## config.mk

```make
export PLATFORM = asap7
export DESIGN_NAME = ifm_mem_sequencer
export DESIGN_NICKNAME = d
export VERILOG_FILES = /design/src/rtl/ifm_mem_sequencer.sv
export SDC_FILE = /design/constraint.sdc
export NUM_CORES = 1
export LEC_CHECK = 0
export BUFFER_PORTS_ARGS = -buffer_cell BUFx2_ASAP7_75t_R
export CORE_MARGIN = 1.5
export CORE_UTILIZATION = 47
export CORNER = TC
export CTS_BUF_LIST = BUFx4_ASAP7_75t_R BUFx8_ASAP7_75t_R BUFx16f_ASAP7_75t_R
export CTS_CLUSTER_SIZE = 25
export DETAILED_ROUTE_END_ITERATION = 8
export GPL_ROUTABILITY_DRIVEN = 0
export MAX_ROUTING_LAYER = M5
export PLACE_DENSITY = 0.76
export SLEW_MARGIN = 40
export SYNTH_ARGS = -nofsm -noshare
export SYNTH_HDL_FRONTEND = slang
export SYNTH_SLANG_ARGS = --single-unit
```

## constraint.sdc

```tcl
# times in ps, capacitances in fF
create_clock -name clk -period 540 [get_ports clk]
set_clock_uncertainty 5 [all_clocks]
set_input_delay 81 -clock clk [delete_from_list [all_inputs] [get_ports clk]]
set_output_delay 81 -clock clk [all_outputs]
set_load 2 [all_outputs]
```

## src/rtl/ifm_mem_sequencer.sv

```systemverilog
// -----------------------------------------------------------------------------
// ifm_mem_sequencer
//
// Purpose
//   Sequences one input feature map (IFM) through a true-dual-port buffer of
//   N = IFM_SIZE*IFM_SIZE words. Each start handles one map:
//     * Port A is write-only. It captures a raster input stream into
//       addresses 0..N-1.
//     * Port B is read-only. It drains the map in raster order through a
//       2-entry skid FIFO to the next stage, with valid/ready backpressure.
//
// Optional feature (compile-time macro)
//   IFM_SEQ_OVERLAP_EN : when defined, reads may start during LOAD for any
//                        address already written (rc < wc), so the drain
//                        overlaps the load. When undefined, reads happen
//                        only in DRAIN.
//
// Handshake semantics (both streams)
//   A word moves on a rising clock edge exactly when valid and ready are
//   both high in the preceding cycle. A producer that raises valid holds it
//   and its data stable until the transfer. Ready may change freely.
//
// Ports
//   clk, reset           clock (rising edge), synchronous active-high reset
//   start                begins one map; sampled only in IDLE
//   busy                 high while in LOAD or DRAIN
//   done                 1-cycle pulse after the last word is accepted
//   in_valid/in_ready    input stream handshake, in_data is the word
//   out_valid/out_ready  output stream handshake, out_data is the FIFO head
//   Address_A, Enable_Write_A_Mem, Enable_Read_A_Mem, Data_Input_A_Mem1
//                        memory port A (write only)
//   Address_B, Enable_Read_B_Mem, Enable_Write_B_Mem, Data_Output_B_Mem1
//                        memory port B (read only, 1-cycle read latency)
//   dbg_state            current FSM state (0 IDLE, 1 LOAD, 2 DRAIN)
// -----------------------------------------------------------------------------
module ifm_mem_sequencer #(
  parameter int DATA_WIDTH       = 32,
  parameter int IFM_SIZE         = 16,
  parameter int ADDRESS_SIZE_IFM = $clog2(IFM_SIZE * IFM_SIZE)
) (
  input  logic                        clk,
  input  logic                        reset,
  input  logic                        start,
  output logic                        busy,
  output logic                        done,
  input  logic                        in_valid,
  input  logic [DATA_WIDTH-1:0]       in_data,
  output logic                        in_ready,
  output logic                        out_valid,
  output logic [DATA_WIDTH-1:0]       out_data,
  input  logic                        out_ready,
  output logic [ADDRESS_SIZE_IFM-1:0] Address_A,
  output logic                        Enable_Write_A_Mem,
  output logic                        Enable_Read_A_Mem,
  output logic [DATA_WIDTH-1:0]       Data_Input_A_Mem1,
  output logic [ADDRESS_SIZE_IFM-1:0] Address_B,
  output logic                        Enable_Read_B_Mem,
  output logic                        Enable_Write_B_Mem,
  input  logic [DATA_WIDTH-1:0]       Data_Output_B_Mem1,
  output logic [1:0]                  dbg_state
);

  localparam int N  = IFM_SIZE * IFM_SIZE;
  // Counters run 0..N inclusive, so they need one bit beyond the address.
  localparam int CW = ADDRESS_SIZE_IFM + 1;

  localparam logic [CW-1:0] N_CNT    = CW'(N);
  localparam logic [CW-1:0] LAST_CNT = CW'(N - 1);

  localparam logic [1:0] S_IDLE  = 2'd0;
  localparam logic [1:0] S_LOAD  = 2'd1;
  localparam logic [1:0] S_DRAIN = 2'd2;

  logic [1:0]            state;
  logic [1:0]            state_nxt;
  logic [CW-1:0]         wc;          // words written so far
  logic [CW-1:0]         rc;          // reads issued so far
  logic                  inflight;    // read issued last cycle, data on Data_Output_B_Mem1 now
  logic [1:0]            fifo_count;
  logic [DATA_WIDTH-1:0] fifo_head;
  logic [DATA_WIDTH-1:0] fifo_tail;

  logic                  wr_fire;
  logic                  rd_allowed;
  logic                  rd_issue;
  logic                  push;
  logic                  pop;
  logic                  last_pop;
  logic                  map_start;
  logic                  load_done;
  logic [2:0]            occ;

  // ---------------------------------------------------------------------------
  // Handshake and read-issue logic
  // ---------------------------------------------------------------------------
  always_comb begin
    in_ready  = 1'b0;
    wr_fire   = 1'b0;
    map_start = 1'b0;
    load_done = 1'b0;
    out_valid = 1'b0;
    push      = 1'b0;
    pop       = 1'b0;
    last_pop  = 1'b0;
    rd_allowed = 1'b0;
    occ       = 3'd0;
    rd_issue  = 1'b0;

    in_ready  = (state == S_LOAD) && (wc < N_CNT);
    wr_fire   = in_valid && in_ready;
    map_start = (state == S_IDLE) && start;
    load_done = wr_fire && (wc == LAST_CNT);

    out_valid = (fifo_count != 2'd0);
    push      = inflight;
    pop       = out_valid && out_ready;

    // The final word leaves when every read has been issued, nothing is in
    // flight and it is the only entry left in the FIFO.
    last_pop  = pop && (rc == N_CNT) && !inflight && (fifo_count == 2'd1);

`ifdef IFM_SEQ_OVERLAP_EN
    // rc < wc is strict, so the read address is always an already-written
    // word and never equals the address being written this cycle.
    rd_allowed = (state == S_DRAIN) || ((state == S_LOAD) && (rc < wc));
`else
    rd_allowed = (state == S_DRAIN);
`endif

    // Occupancy the FIFO will have once this cycle's pop and in-flight push
    // settle. A pop frees its slot in the same cycle, which is what lets the
    // drain sustain one word per cycle while still bounding FIFO entries plus
    // the in-flight word to two.
    occ      = {1'b0, fifo_count} + {2'b00, inflight} - {2'b00, pop};
    rd_issue = rd_allowed && (rc < N_CNT) && (occ < 3'd2);
  end

  // ---------------------------------------------------------------------------
  // FSM next state
  // ---------------------------------------------------------------------------
  always_comb begin
    state_nxt = state;
    case (state)
      S_IDLE: begin
        if (start) begin
          state_nxt = S_LOAD;
        end
      end
      S_LOAD: begin
`ifdef IFM_SEQ_OVERLAP_EN
        if (last_pop) begin
          state_nxt = S_IDLE;
        end else if (load_done) begin
          state_nxt = S_DRAIN;
        end
`else
        if (load_done) begin
          state_nxt = S_DRAIN;
        end
`endif
      end
      S_DRAIN: begin
        if (last_pop) begin
          state_nxt = S_IDLE;
        end
      end
      default: state_nxt = S_IDLE;
    endcase
  end

  // ---------------------------------------------------------------------------
  // State, counters, in-flight flag, done pulse
  // ---------------------------------------------------------------------------
  always_ff @(posedge clk) begin
    if (reset) begin
      state    <= S_IDLE;
      wc       <= '0;
      rc       <= '0;
      inflight <= 1'b0;
      done     <= 1'b0;
    end else begin
      state    <= state_nxt;
      // Read data returning after a reset is simply never captured.
      inflight <= rd_issue;
      done     <= last_pop;
      if (map_start) begin
        wc <= '0;
        rc <= '0;
      end else begin
        // Both guards already imply the counter is below N, so they saturate.
        if (wr_fire) begin
          wc <= wc + 1'b1;
        end
        if (rd_issue) begin
          rc <= rc + 1'b1;
        end
      end
    end
  end

  // ---------------------------------------------------------------------------
  // 2-entry skid FIFO. fifo_head is the registered output word, fifo_tail
  // holds the second entry. The credit check above prevents a push into a
  // full FIFO.
  // ---------------------------------------------------------------------------
  always_ff @(posedge clk) begin
    if (reset) begin
      fifo_count <= 2'd0;
      fifo_head  <= '0;
      fifo_tail  <= '0;
    end else begin
      case ({push, pop})
        2'b10: begin
          if (fifo_count == 2'd0) begin
            fifo_head <= Data_Output_B_Mem1;
          end else begin
            fifo_tail <= Data_Output_B_Mem1;
          end
          fifo_count <= fifo_count + 2'd1;
        end
        2'b01: begin
          if (fifo_count == 2'd2) begin
            fifo_head <= fifo_tail;
          end
          fifo_count <= fifo_count - 2'd1;
        end
        2'b11: begin
          if (fifo_count == 2'd1) begin
            fifo_head <= Data_Output_B_Mem1;
          end else begin
            fifo_head <= fifo_tail;
            fifo_tail <= Data_Output_B_Mem1;
          end
        end
        default: begin
        end
      endcase
    end
  end

  // ---------------------------------------------------------------------------
  // Outputs
  // ---------------------------------------------------------------------------
  assign busy               = (state == S_LOAD) || (state == S_DRAIN);
  assign out_data           = fifo_head;
  assign Address_A          = wc[ADDRESS_SIZE_IFM-1:0];
  assign Enable_Write_A_Mem = wr_fire;
  assign Enable_Read_A_Mem  = 1'b0;
  assign Data_Input_A_Mem1  = in_data;
  assign Address_B          = rc[ADDRESS_SIZE_IFM-1:0];
  assign Enable_Read_B_Mem  = rd_issue;
  assign Enable_Write_B_Mem = 1'b0;
  assign dbg_state          = state;

endmodule

```

==> summary.md, run 1 <==
| Metric | Value |
|---|---|
| Outcome | completed |
| RR Endpoint | fifo_tail[5]$_SDFFE_PP0P_ |
| Setup bufs post-CTS | 0 |
| Slew Viols, Final | 0 |
| Via density | 7.28 |
| TritonCTS Buffers | 9 |
| CP Buf/Inv Count | 2 |
| Detailed Place HPWL | around 940 um |
| DRT Wirelength | around 1400 um |
| Placeable Area | between 100 and 150 sq um |
| Max FO, Critical Path | 8 |
| Grt total ovfl | 0 |
| Num rows | 43 |
| Hold WC Path Type | in -> reg |
| Slowest-stage cell, CP | DFFHQNx1 |
| Router iterations before antenna repair | 4 |
| Total negative slack | 0 ps |
| Peak supply drop | ~0.0016 V |
| Critical path class | reg -> out |
| First-pass GRT wire length | ~2100 um |
| Most frequent cells in the layout | BUFx2 (92), DFFHQNx1 (88), AOI21x1 (67) |
| R2r setup slk | 218 ps |
| Worst r2r src | fifo_count[0]$_SDFFE_PP0P_ |
| Fin crit period | around 370 ps |
| # diodes | 0 |
| Highest cell delay on the worst timing path | 81 ps |
| Remaining DRCs | 0 |
| Width of the die | roughly 15 um |
| CTS Hold Bufs | 0 |
| Post-DRT Antenna Nets | 0 |
| Mapped Cells | 526 |
| Die area | between 200 and 250 sq um |
| CTS root buf | BUFx4 |
| Sink Count | between 80 and 90 |
| Routed WL per cell | around 2.1 um |
| R2R cell count | 5 |
| Synthesis-to-layout area growth | 7.20% |
| Crit path capture type | output pin |
| Period Utilization, post-route | 67.7% |
| Min-delay src | Data_Output_B_Mem1[1] |
| Pre-CTS WS | between 150 and 200 ps |
| Longest Clk Path Bufs | 2 |
| Slew margin rel. | 50.4% |
| Design Area, Final | roughly 70 sq um |
| RSZ-0062 raised after global routing | false |
| Hold endpoint | fifo_tail[1]$_SDFFE_PP0P_ |
| CTS tree | done |
| Initial Util | approximately half |
| Final-report setup violation count | 0 |
| LEAKAGE | approximately 70 nW |
| Largest net degree at the start of global routing | 39 |
| Register bit total from synthesis | 88 |
| CP Cell Sequence | OA21x2 -> AO21x2 -> NAND2x2 -> INVx1 -> BUFx2 |
| Final-layout fill cell count | approximately 720 |
| Power per Cell Area | between 4000 and 5000 mW/mm^2 |
| Clock transition at path regs | slightly below 30 ps |
| Fin worst setup slack | between 150 and 200 ps |
| Cell variety after synth | 33 |
| Skew-Pair Late Insertion Delay | around 66 ps |
| Final Hold Fails | 0 |
| Top Family by Delay on Critical Path | flip-flops |
| Highest clock rate | 2730 MHz |
| Slew @ Worst Pin | 159 ps |
| Mapped cell area | just under 70 sq um |
| Post-synthesis sequential area ratio | 38.2% |
| I/O Buffers | a little over 90 |
| IO Count | 159 |
| Mean post-synth cell area | 0.128 sq um |
| Initial DRC Count | 97 |
| Die Y | 15.0 um |
| H-tree Lvls | 3 |
| Post_cts resized | 0 |
| Vias after detailed routing | 4635 |
| Max-capacitance violation count | 0 |
| Crit path launch type | flip-flop |
| Area post-placement | 69.8 sq um |
| Share of cells above drive strength 1 | 34.7% |
| Hold depth | 2 |
| Total track usage | under 10% |
| Data arrival, critical path | approximately 280 ps |
| Commonest non-fill, non-tap cell in the layout | BUFx2 |
| Nets | around 620 |
| Number of global-route vias before repair | 4348 |
| Ys Warns | 1 |
| Data required, critical path | roughly 450 ps |
layer usage:
| layer | vias to the layer above | track usage [%] | routed length (um) |
|---|---|---|---|
| M3 | 288 | 12.9 | 603 |
| M4 | 130 | 3.48 | 144 |
| M6 | 0 | - | 0 |
| M2 | 2429 | 16.1 | 521 |
| M5 | 0 | 3.48 | 94 |
| M7 | - | - | 0 |
| M1 | 1788 | - | - |
cell families (layout without fill, tap and decap cells):
family	count (synthesis)	after routing	share of synthesized area, %
AND/OR/NAND/NOR	127	127	17.4
AO/OA/AOI/OAI	148	148	26.8
flip-flops	88	88	38.2
buffers and inverters	153	177	15.4
XOR/XNOR	9	9	2.19
other	1	2	0.0650
cells in the mapped netlist (all sizes together):
master  count  share of area [%]
OR2         5               0.65
AO21        7               0.93
DFFHQN     88                 38
BUF        93                 11
NOR2        3               0.39
OR4         1               0.15
INV        60                4.1
OR3        38                4.9
NAND2      40                5.4
OA21        5               0.76
OA211      33                5.7
AO221      32                6.9
AND4        6               0.91
AND2       14                2.1
AND3       15                2.0
XNOR2       8                2.0
AOI211      1               0.26
OAI21       3               0.52
AOI21      67                 12
NOR3        1               0.24
TIELO       1              0.065
XOR2        1               0.24
OR5         4               0.69
worst max-delay path by stage:
stage | end | start | slack [ps] | cells after the start
3_5_place_dp | out_data[17]$_SDFFE_PP0P_ | out_ready | 172 | 7
3_3_place_gp | out_data[6]$_SDFFE_PP0P_ | out_ready | 160 | 5
5_1_grt | Enable_Read_B_Mem | inflight$_SDFF_PP0_ | 164 | 5
6_report | Enable_Read_B_Mem | inflight$_SDFF_PP0_ | 174 | 5
2_1_floorplan | Enable_Read_B_Mem | out_ready | 278 | 4
4_1_cts | Enable_Read_B_Mem | inflight$_SDFF_PP0_ | 174 | 5
layout make-up:
class                           count  area, sq um  share of cell area [%]
Clock inverter                      6        0.714                   0.991
Clock buffer                       10         1.09                    1.52
Timing Repair Buffer              101         8.05                    11.2
Inverter                           60         2.77                    3.84
Tie cell                            2       0.0875                   0.121
Sequential cell                    88         25.7                    35.6
Multi-Input combinational cell    284         31.2                    43.3
Tap cell                           86         2.51                    3.48
registers in the layout, indices dropped and copies added, names as in the netlist:
register	count
out_data	32
rc	9
wc	9
dbg_state	2
fifo_tail	32
fifo_count	2
done	1
inflight	1
where the power goes:
part,leakage [nW],switching [W],total [W],internal [W]
Clock,1.89,0.0000701,0.000112,0.0000417
Combinational,48.7,0.0000123,0.0000194,0.00000709
Sequential,19.2,0.000000476,0.000192,0.000192
Total,69.9,0.0000828,0.000323,0.000241
per-stage QoR:
step | hold WS [ps] | utilization, % | total power, W | cells
finish | 40.0 | 52.0 | 0.000323 | 637
global route | 36.0 | 52.0 | 0.000331 | 637
CTS | 39.3 | 51.7 | 0.000325 | 635
detailed placement | 52.0 | 50.4 | 0.000220 | 619
global placement | 51.5 | 50.0 | 0.000220 | 615
floorplan | 49.7 | - | 0.000219 | 527
Power figures use the tool's default switching activity.
==> run 2: changes to the inputs <==
--- a/config.mk
+++ b/config.mk
@@ -14,7 +14,7 @@
 export DETAILED_ROUTE_END_ITERATION = 8
 export GPL_ROUTABILITY_DRIVEN = 0
 export MAX_ROUTING_LAYER = M5
-export PLACE_DENSITY = 0.76
+export PLACE_DENSITY = 0.79
 export SLEW_MARGIN = 40
 export SYNTH_ARGS = -nofsm -noshare
 export SYNTH_HDL_FRONTEND = slang
==> constraint.sdc (replaced) <==
# times in ps, capacitances in fF
create_clock -name clk -period 300 [get_ports clk]
set_clock_uncertainty 5 [all_clocks]
set_input_delay 45 -clock clk [delete_from_list [all_inputs] [get_ports clk]]
set_output_delay 45 -clock clk [all_outputs]
set_load 2 [all_outputs]
==> summary.md, run 2 (synthesized netlist as in run 1, its figures left out) <==
| Metric | Value |
|---|---|
| M4 Resource Use GR | under 10% |
| H-tree Lvls | 3 |
| Sink Count | between 80 and 90 |
| Synthesis-to-layout area growth | 8.33% |
| GRT busiest layer | M2 |
| Area post-placement | between 70 and 80 sq um |
| CTS tree | done |
| Critical path class | reg -> out |
| Highest clock rate | roughly 3400 MHz |
| Max FO, Critical Path | 6 |
| Max-capacitance violation count | 0 |
| Power per Cell Area | about 8000 mW/mm^2 |
| Most frequent cells in the layout | BUFx2 (91), DFFHQNx1 (84), AOI21x1 (67) |
| Width of the die | 15.0 um |
| Total power | around 0.00058 W |
| IO Count | 159 |
| Fin crit period | between 200 and 300 ps |
| Nets | 628 |
| Detail Route M3 WL | roughly 600 um |
| CTS root buf | BUFx4 |
| Final-layout fill cell count | approximately 690 |
| Longest Clk Path Bufs | 2 |
| Final Hold Fails | 0 |
| Skew-Pair Late Insertion Delay | between 60 and 70 ps |
| Slew margin rel. | 63.7% |
| CP Cell Sequence | AO21x1 -> AO21x2 -> NAND2x2 -> INVx1 -> BUFx3 |
| Placeable Area | ~140 sq um |
| Num rows | 43 |
| Detailed Place HPWL | approximately 950 um |
| Slew @ Worst Pin | 116 ps |
| Outcome | completed |
| Final Core Density | ~53% |
| Initial DRC Count | 78 |
| Crit path capture type | output pin |
| Data required, critical path | 250 ps |
| Die area | between 200 and 250 sq um |
| Via density | roughly 7.1 |
| Grt total ovfl | 0 |
| Slowest-stage cell, CP | DFFHQNx2 |
| Vias after detailed routing | approximately 4600 |
| DRT Wirelength | around 1400 um |
| Share of cells above drive strength 1 | a little over a third |
| Slew Viols, Final | 0 |
| Wl on M2 | roughly 540 um |
| Top Family by Delay on Critical Path | flip-flops |
| Hold WC Path Type | in -> reg |
| Data arrival, critical path | 241 ps |
| Remaining DRCs | 0 |
| First-pass GRT wire length | between 2000 and 2500 um |
| Routed WL per cell | around 2.1 um |
| CP Buf/Inv Count | 2 |
| Highest cell delay on the worst timing path | approximately 74 ps |
| Initial Util | between 40% and 50% |
| Largest net degree at the start of global routing | 37 |
| Commonest non-fill, non-tap cell in the layout | BUFx2 |
| Crit path launch type | flip-flop |
| I/O Buffers | between 90 and 100 |
| Period Utilization, post-route | a little over nine tenths |
| Clock transition at path regs | between 20 and 30 ps |
| M3 GRT Util | 12.6% |
| Peak supply drop | 0.00297 V |
| TritonCTS Buffers | 9 |
| # diodes | 0 |
| LEAKAGE | approximately 70 nW |
| Post-DRT Antenna Nets | 0 |
| M2 Use GR | 17.1% |
| Router iterations before antenna repair | 6 |
| M4 wire len | around 130 um |
| Die Y | roughly 15 um |
| Design Area, Final | 72.8 sq um |
| Number of global-route vias before repair | about 4500 |
| CTS Hold Bufs | 0 |
| Total track usage | 9.54% |
| Final-report setup violation count | 0 |
[run 2: worst paths after layout]
kind | start | to | slack, ps | depth (start not counted)
setup / recovery | fifo_count[1]$_SDFFE_PP0P_ | Enable_Read_B_Mem | 9 | 5
hold / removal | Data_Output_B_Mem1[24] | fifo_tail[24]$_SDFFE_PP0P_ | 6 | 2
setup reg to reg | inflight$_SDFF_PP0_ | out_data[11]$_SDFFE_PP0P_ | 28 | 6
hold reg to reg | rc[8]$_SDFFE_PP0P_ | rc[8]$_SDFFE_PP0P_ | 54 | 1
[run 2: worst register-to-register path, stage by stage (launching register included)]
cell and delay, ps:
DFFHQNx2 66, BUFx3 26, INVx2 11, AND2x2 22
OA21x2 62, OR3x1 53, AOI21x1 13
[run 2: cell type report]
cell class | instances | area [sq um] | share of cell area [%]
Multi-Input combinational cell | 284 | 31.3 | 43.0
Sequential cell | 88 | 25.7 | 35.3
Timing Repair Buffer | 114 | 8.88 | 12.2
Inverter | 60 | 2.76 | 3.78
Tap cell | 86 | 2.51 | 3.44
Clock buffer | 10 | 1.24 | 1.70
Clock inverter | 5 | 0.350 | 0.480
Tie cell | 2 | 0.0875 | 0.120
[run 2: metrics by stage]
stage,std cells,worst slack (ps),hold WS (ps),TNS (ps)
after global routing,649,-0.145,0.357,-0.145
after CTS,647,4.25,4.09,0
after global placement,626,34.1,51.9,0
after floorplan,527,57.0,49.7,0
final,649,9.10,6.32,0
after detailed placement,626,29.9,53.9,0
[run 2: metal layers]
layer | vias up | part of all wire (%)
M7 | - | 0
M6 | 0 | 0
M5 | 0 | 6.8
M4 | 117 | 9.4
M3 | 251 | 44
M2 | 2416 | 40
M1 | 1812 | -
[run 2: timing repair]
action / in CTS / in global routing
setup endpoints to repair: 1 / 2
setup buffers: 6 / 2
resized for setup: 3 / 3
pin swaps: 1 / 1
[run 2: where the power goes]
part	leakage (nW)	internal [W]	switching [W]
clock	1.94	0.0000826	0.000118
combinational	49.8	0.0000150	0.0000227
sequential	19.5	0.000345	0.000000616
total	71.2	0.000443	0.000142
==> run 3: changes to the inputs <==
--- a/config.mk
+++ b/config.mk
@@ -5,7 +5,7 @@
 export SDC_FILE = /design/constraint.sdc
 export NUM_CORES = 1
 export LEC_CHECK = 0
-export BUFFER_PORTS_ARGS = -buffer_cell BUFx2_ASAP7_75t_R
+export BUFFER_PORTS_ARGS = -buffer_cell BUFx4_ASAP7_75t_R
 export CORE_MARGIN = 1.5
 export CORE_UTILIZATION = 47
 export CORNER = TC
==> summary.md, run 3 (synthesized netlist as in run 1, its figures left out) <==
| Metric | Value |
|---|---|
| Vias after detailed routing | ~4700 |
| Peak supply drop | 0.00305 V |
| Fin worst setup slack | 11.3 ps |
| Commonest non-fill, non-tap cell in the layout | BUFx4 |
| Slew @ Worst Pin | 120 ps |
| Data required, critical path | 250 ps |
| First-pass GRT wire length | approximately 2200 um |
| Placeable Area | approximately 140 sq um |
| Detailed Place HPWL | ~980 um |
| Pre-CTS WS | approximately 28 ps |
| Critical path class | reg -> out |
| Initial DRC Count | ~110 |
| CTS root buf | BUFx4 |
| Grt total ovfl | 0 |
| Number of global-route vias before repair | roughly 4600 |
| CTS Hold Bufs | 0 |
| Routed WL per cell | roughly 2.2 um |
| Via density | 7.24 |
| # diodes | 0 |
| Clock transition at path regs | 26 ps |
| H-tree Lvls | 3 |
| Post-DRT Antenna Nets | 0 |
| Num rows | 43 |
| Final-layout fill cell count | roughly 740 |
| TritonCTS Buffers | 9 |
| Skew-Pair Late Insertion Delay | 66 ps |
| Crit path launch type | flip-flop |
| Highest clock rate | 3460 MHz |
| I/O Buffers | 92 |
| Slew Viols, Final | 0 |
| Die area | between 200 and 250 sq um |
| IO Count | around 160 |
| Router iterations before antenna repair | 4 |
| Power per Cell Area | 8270 mW/mm^2 |
| Slew margin rel. | between 60 and 70% |
| Final Hold Fails | 0 |
| LEAKAGE | roughly 80 nW |
| CTS tree | done |
| Share of cells above drive strength 1 | around 36% |
| Final-report setup violation count | 0 |
| Largest net degree at the start of global routing | 37 |
| Max FO, Critical Path | 4 |
| Period Utilization, post-route | between 90% and 100% |
| Worst Hold Slack | just under 8 ps |
| Total track usage | about 10% |
| Max-capacitance violation count | 0 |
| Die Y | around 15 um |
| Sink Count | between 80 and 90 |
| DRT Wirelength | 1400 um |
| Synthesis-to-layout area growth | 12.4% |
| Remaining DRCs | 0 |
| Nets | 624 |
| Fin crit period | slightly below 300 ps |
| Data arrival, critical path | 239 ps |
| Initial Util | between 40 and 50% |
| Width of the die | between 10 and 15 um |
| Crit path capture type | output pin |
| Outcome | completed |
| Longest Clk Path Bufs | 2 |
| Hold WC Path Type | in -> reg |
| Most frequent cells in the layout | BUFx4 (103), DFFHQNx1 (84), AOI21x1 (67) |
-- run 3: cell count changes in the layout (fill, tap and decap cells not counted), sizes merged --
cell / change
INV: -4
BUF: +1
-- run 3: timing repair --
action	CTS	global route
pin swaps	1	0
resized for setup	3	3
setup buffers	6	0
endpoints found under the setup margin	1	2
-- run 3: layout make-up --
class                      count  area, sq um  area share [%]
clock buffer                  15         1.97            2.60
clock inverter                 1       0.0583          0.0771
inverter                      60         2.77            3.66
multi-input combinational    284         31.3            41.4
sequential                    88         25.7            34.0
tap                           86         2.51            3.32
tie                            2       0.0875           0.116
timing repair buffer         110         11.2            14.8
-- run 3: layer usage --
metal  share of wire (%)  up-vias  wire, um  global-route usage (%)
M4                   8.9      117       125                    3.05
M6                     0        0         0                       -
M1                     -     1806         -                       -
M3                    45      251       627                    13.7
M2                    40     2500       558                    17.2
M5                   6.6        0        92                    3.79
M7                     0        -         0                       -
-- run 3: report_power, final --
part           switching [W]  internal, W
combinational      0.0000223    0.0000193
sequential       0.000000987     0.000345
clock               0.000115     0.000122
-- run 3: critical path, cell delays in order (launching register included) --
cell	delay [ps]
DFFHQNx2	69
AO21x1	26
AO21x2	28
NAND2x2	15
INVx1	9
BUFx4	26
-- run 3: stage by stage --
stage	instances	util (%)	total power, W	cell area [sq um]	setup TNS (ps)
6_report	646	54.6	0.000626	75.6	0
5_1_grt	646	54.6	0.000641	75.6	-0.0831
4_1_cts	646	54.5	0.000628	75.5	0
3_5_place_dp	624	52.6	0.000403	72.9	0
3_3_place_gp	624	52.6	0.000403	72.9	0
2_1_floorplan	527	-	0.000394	67.3	0
-- run 3: path summary, 6_finish.rpt --
check,startpoint,end,slack [ps],depth (start not counted)
worst max-delay path,fifo_count[1]$_SDFFE_PP0P_,Enable_Read_B_Mem,11,5
worst min-delay path,reset,out_data[31]$_SDFFE_PP0P_,8,2
worst max register to register,inflight$_SDFF_PP0_,out_data[14]$_SDFFE_PP0P_,24,6
worst min register to register,rc[8]$_SDFFE_PP0P_,rc[8]$_SDFFE_PP0P_,54,1
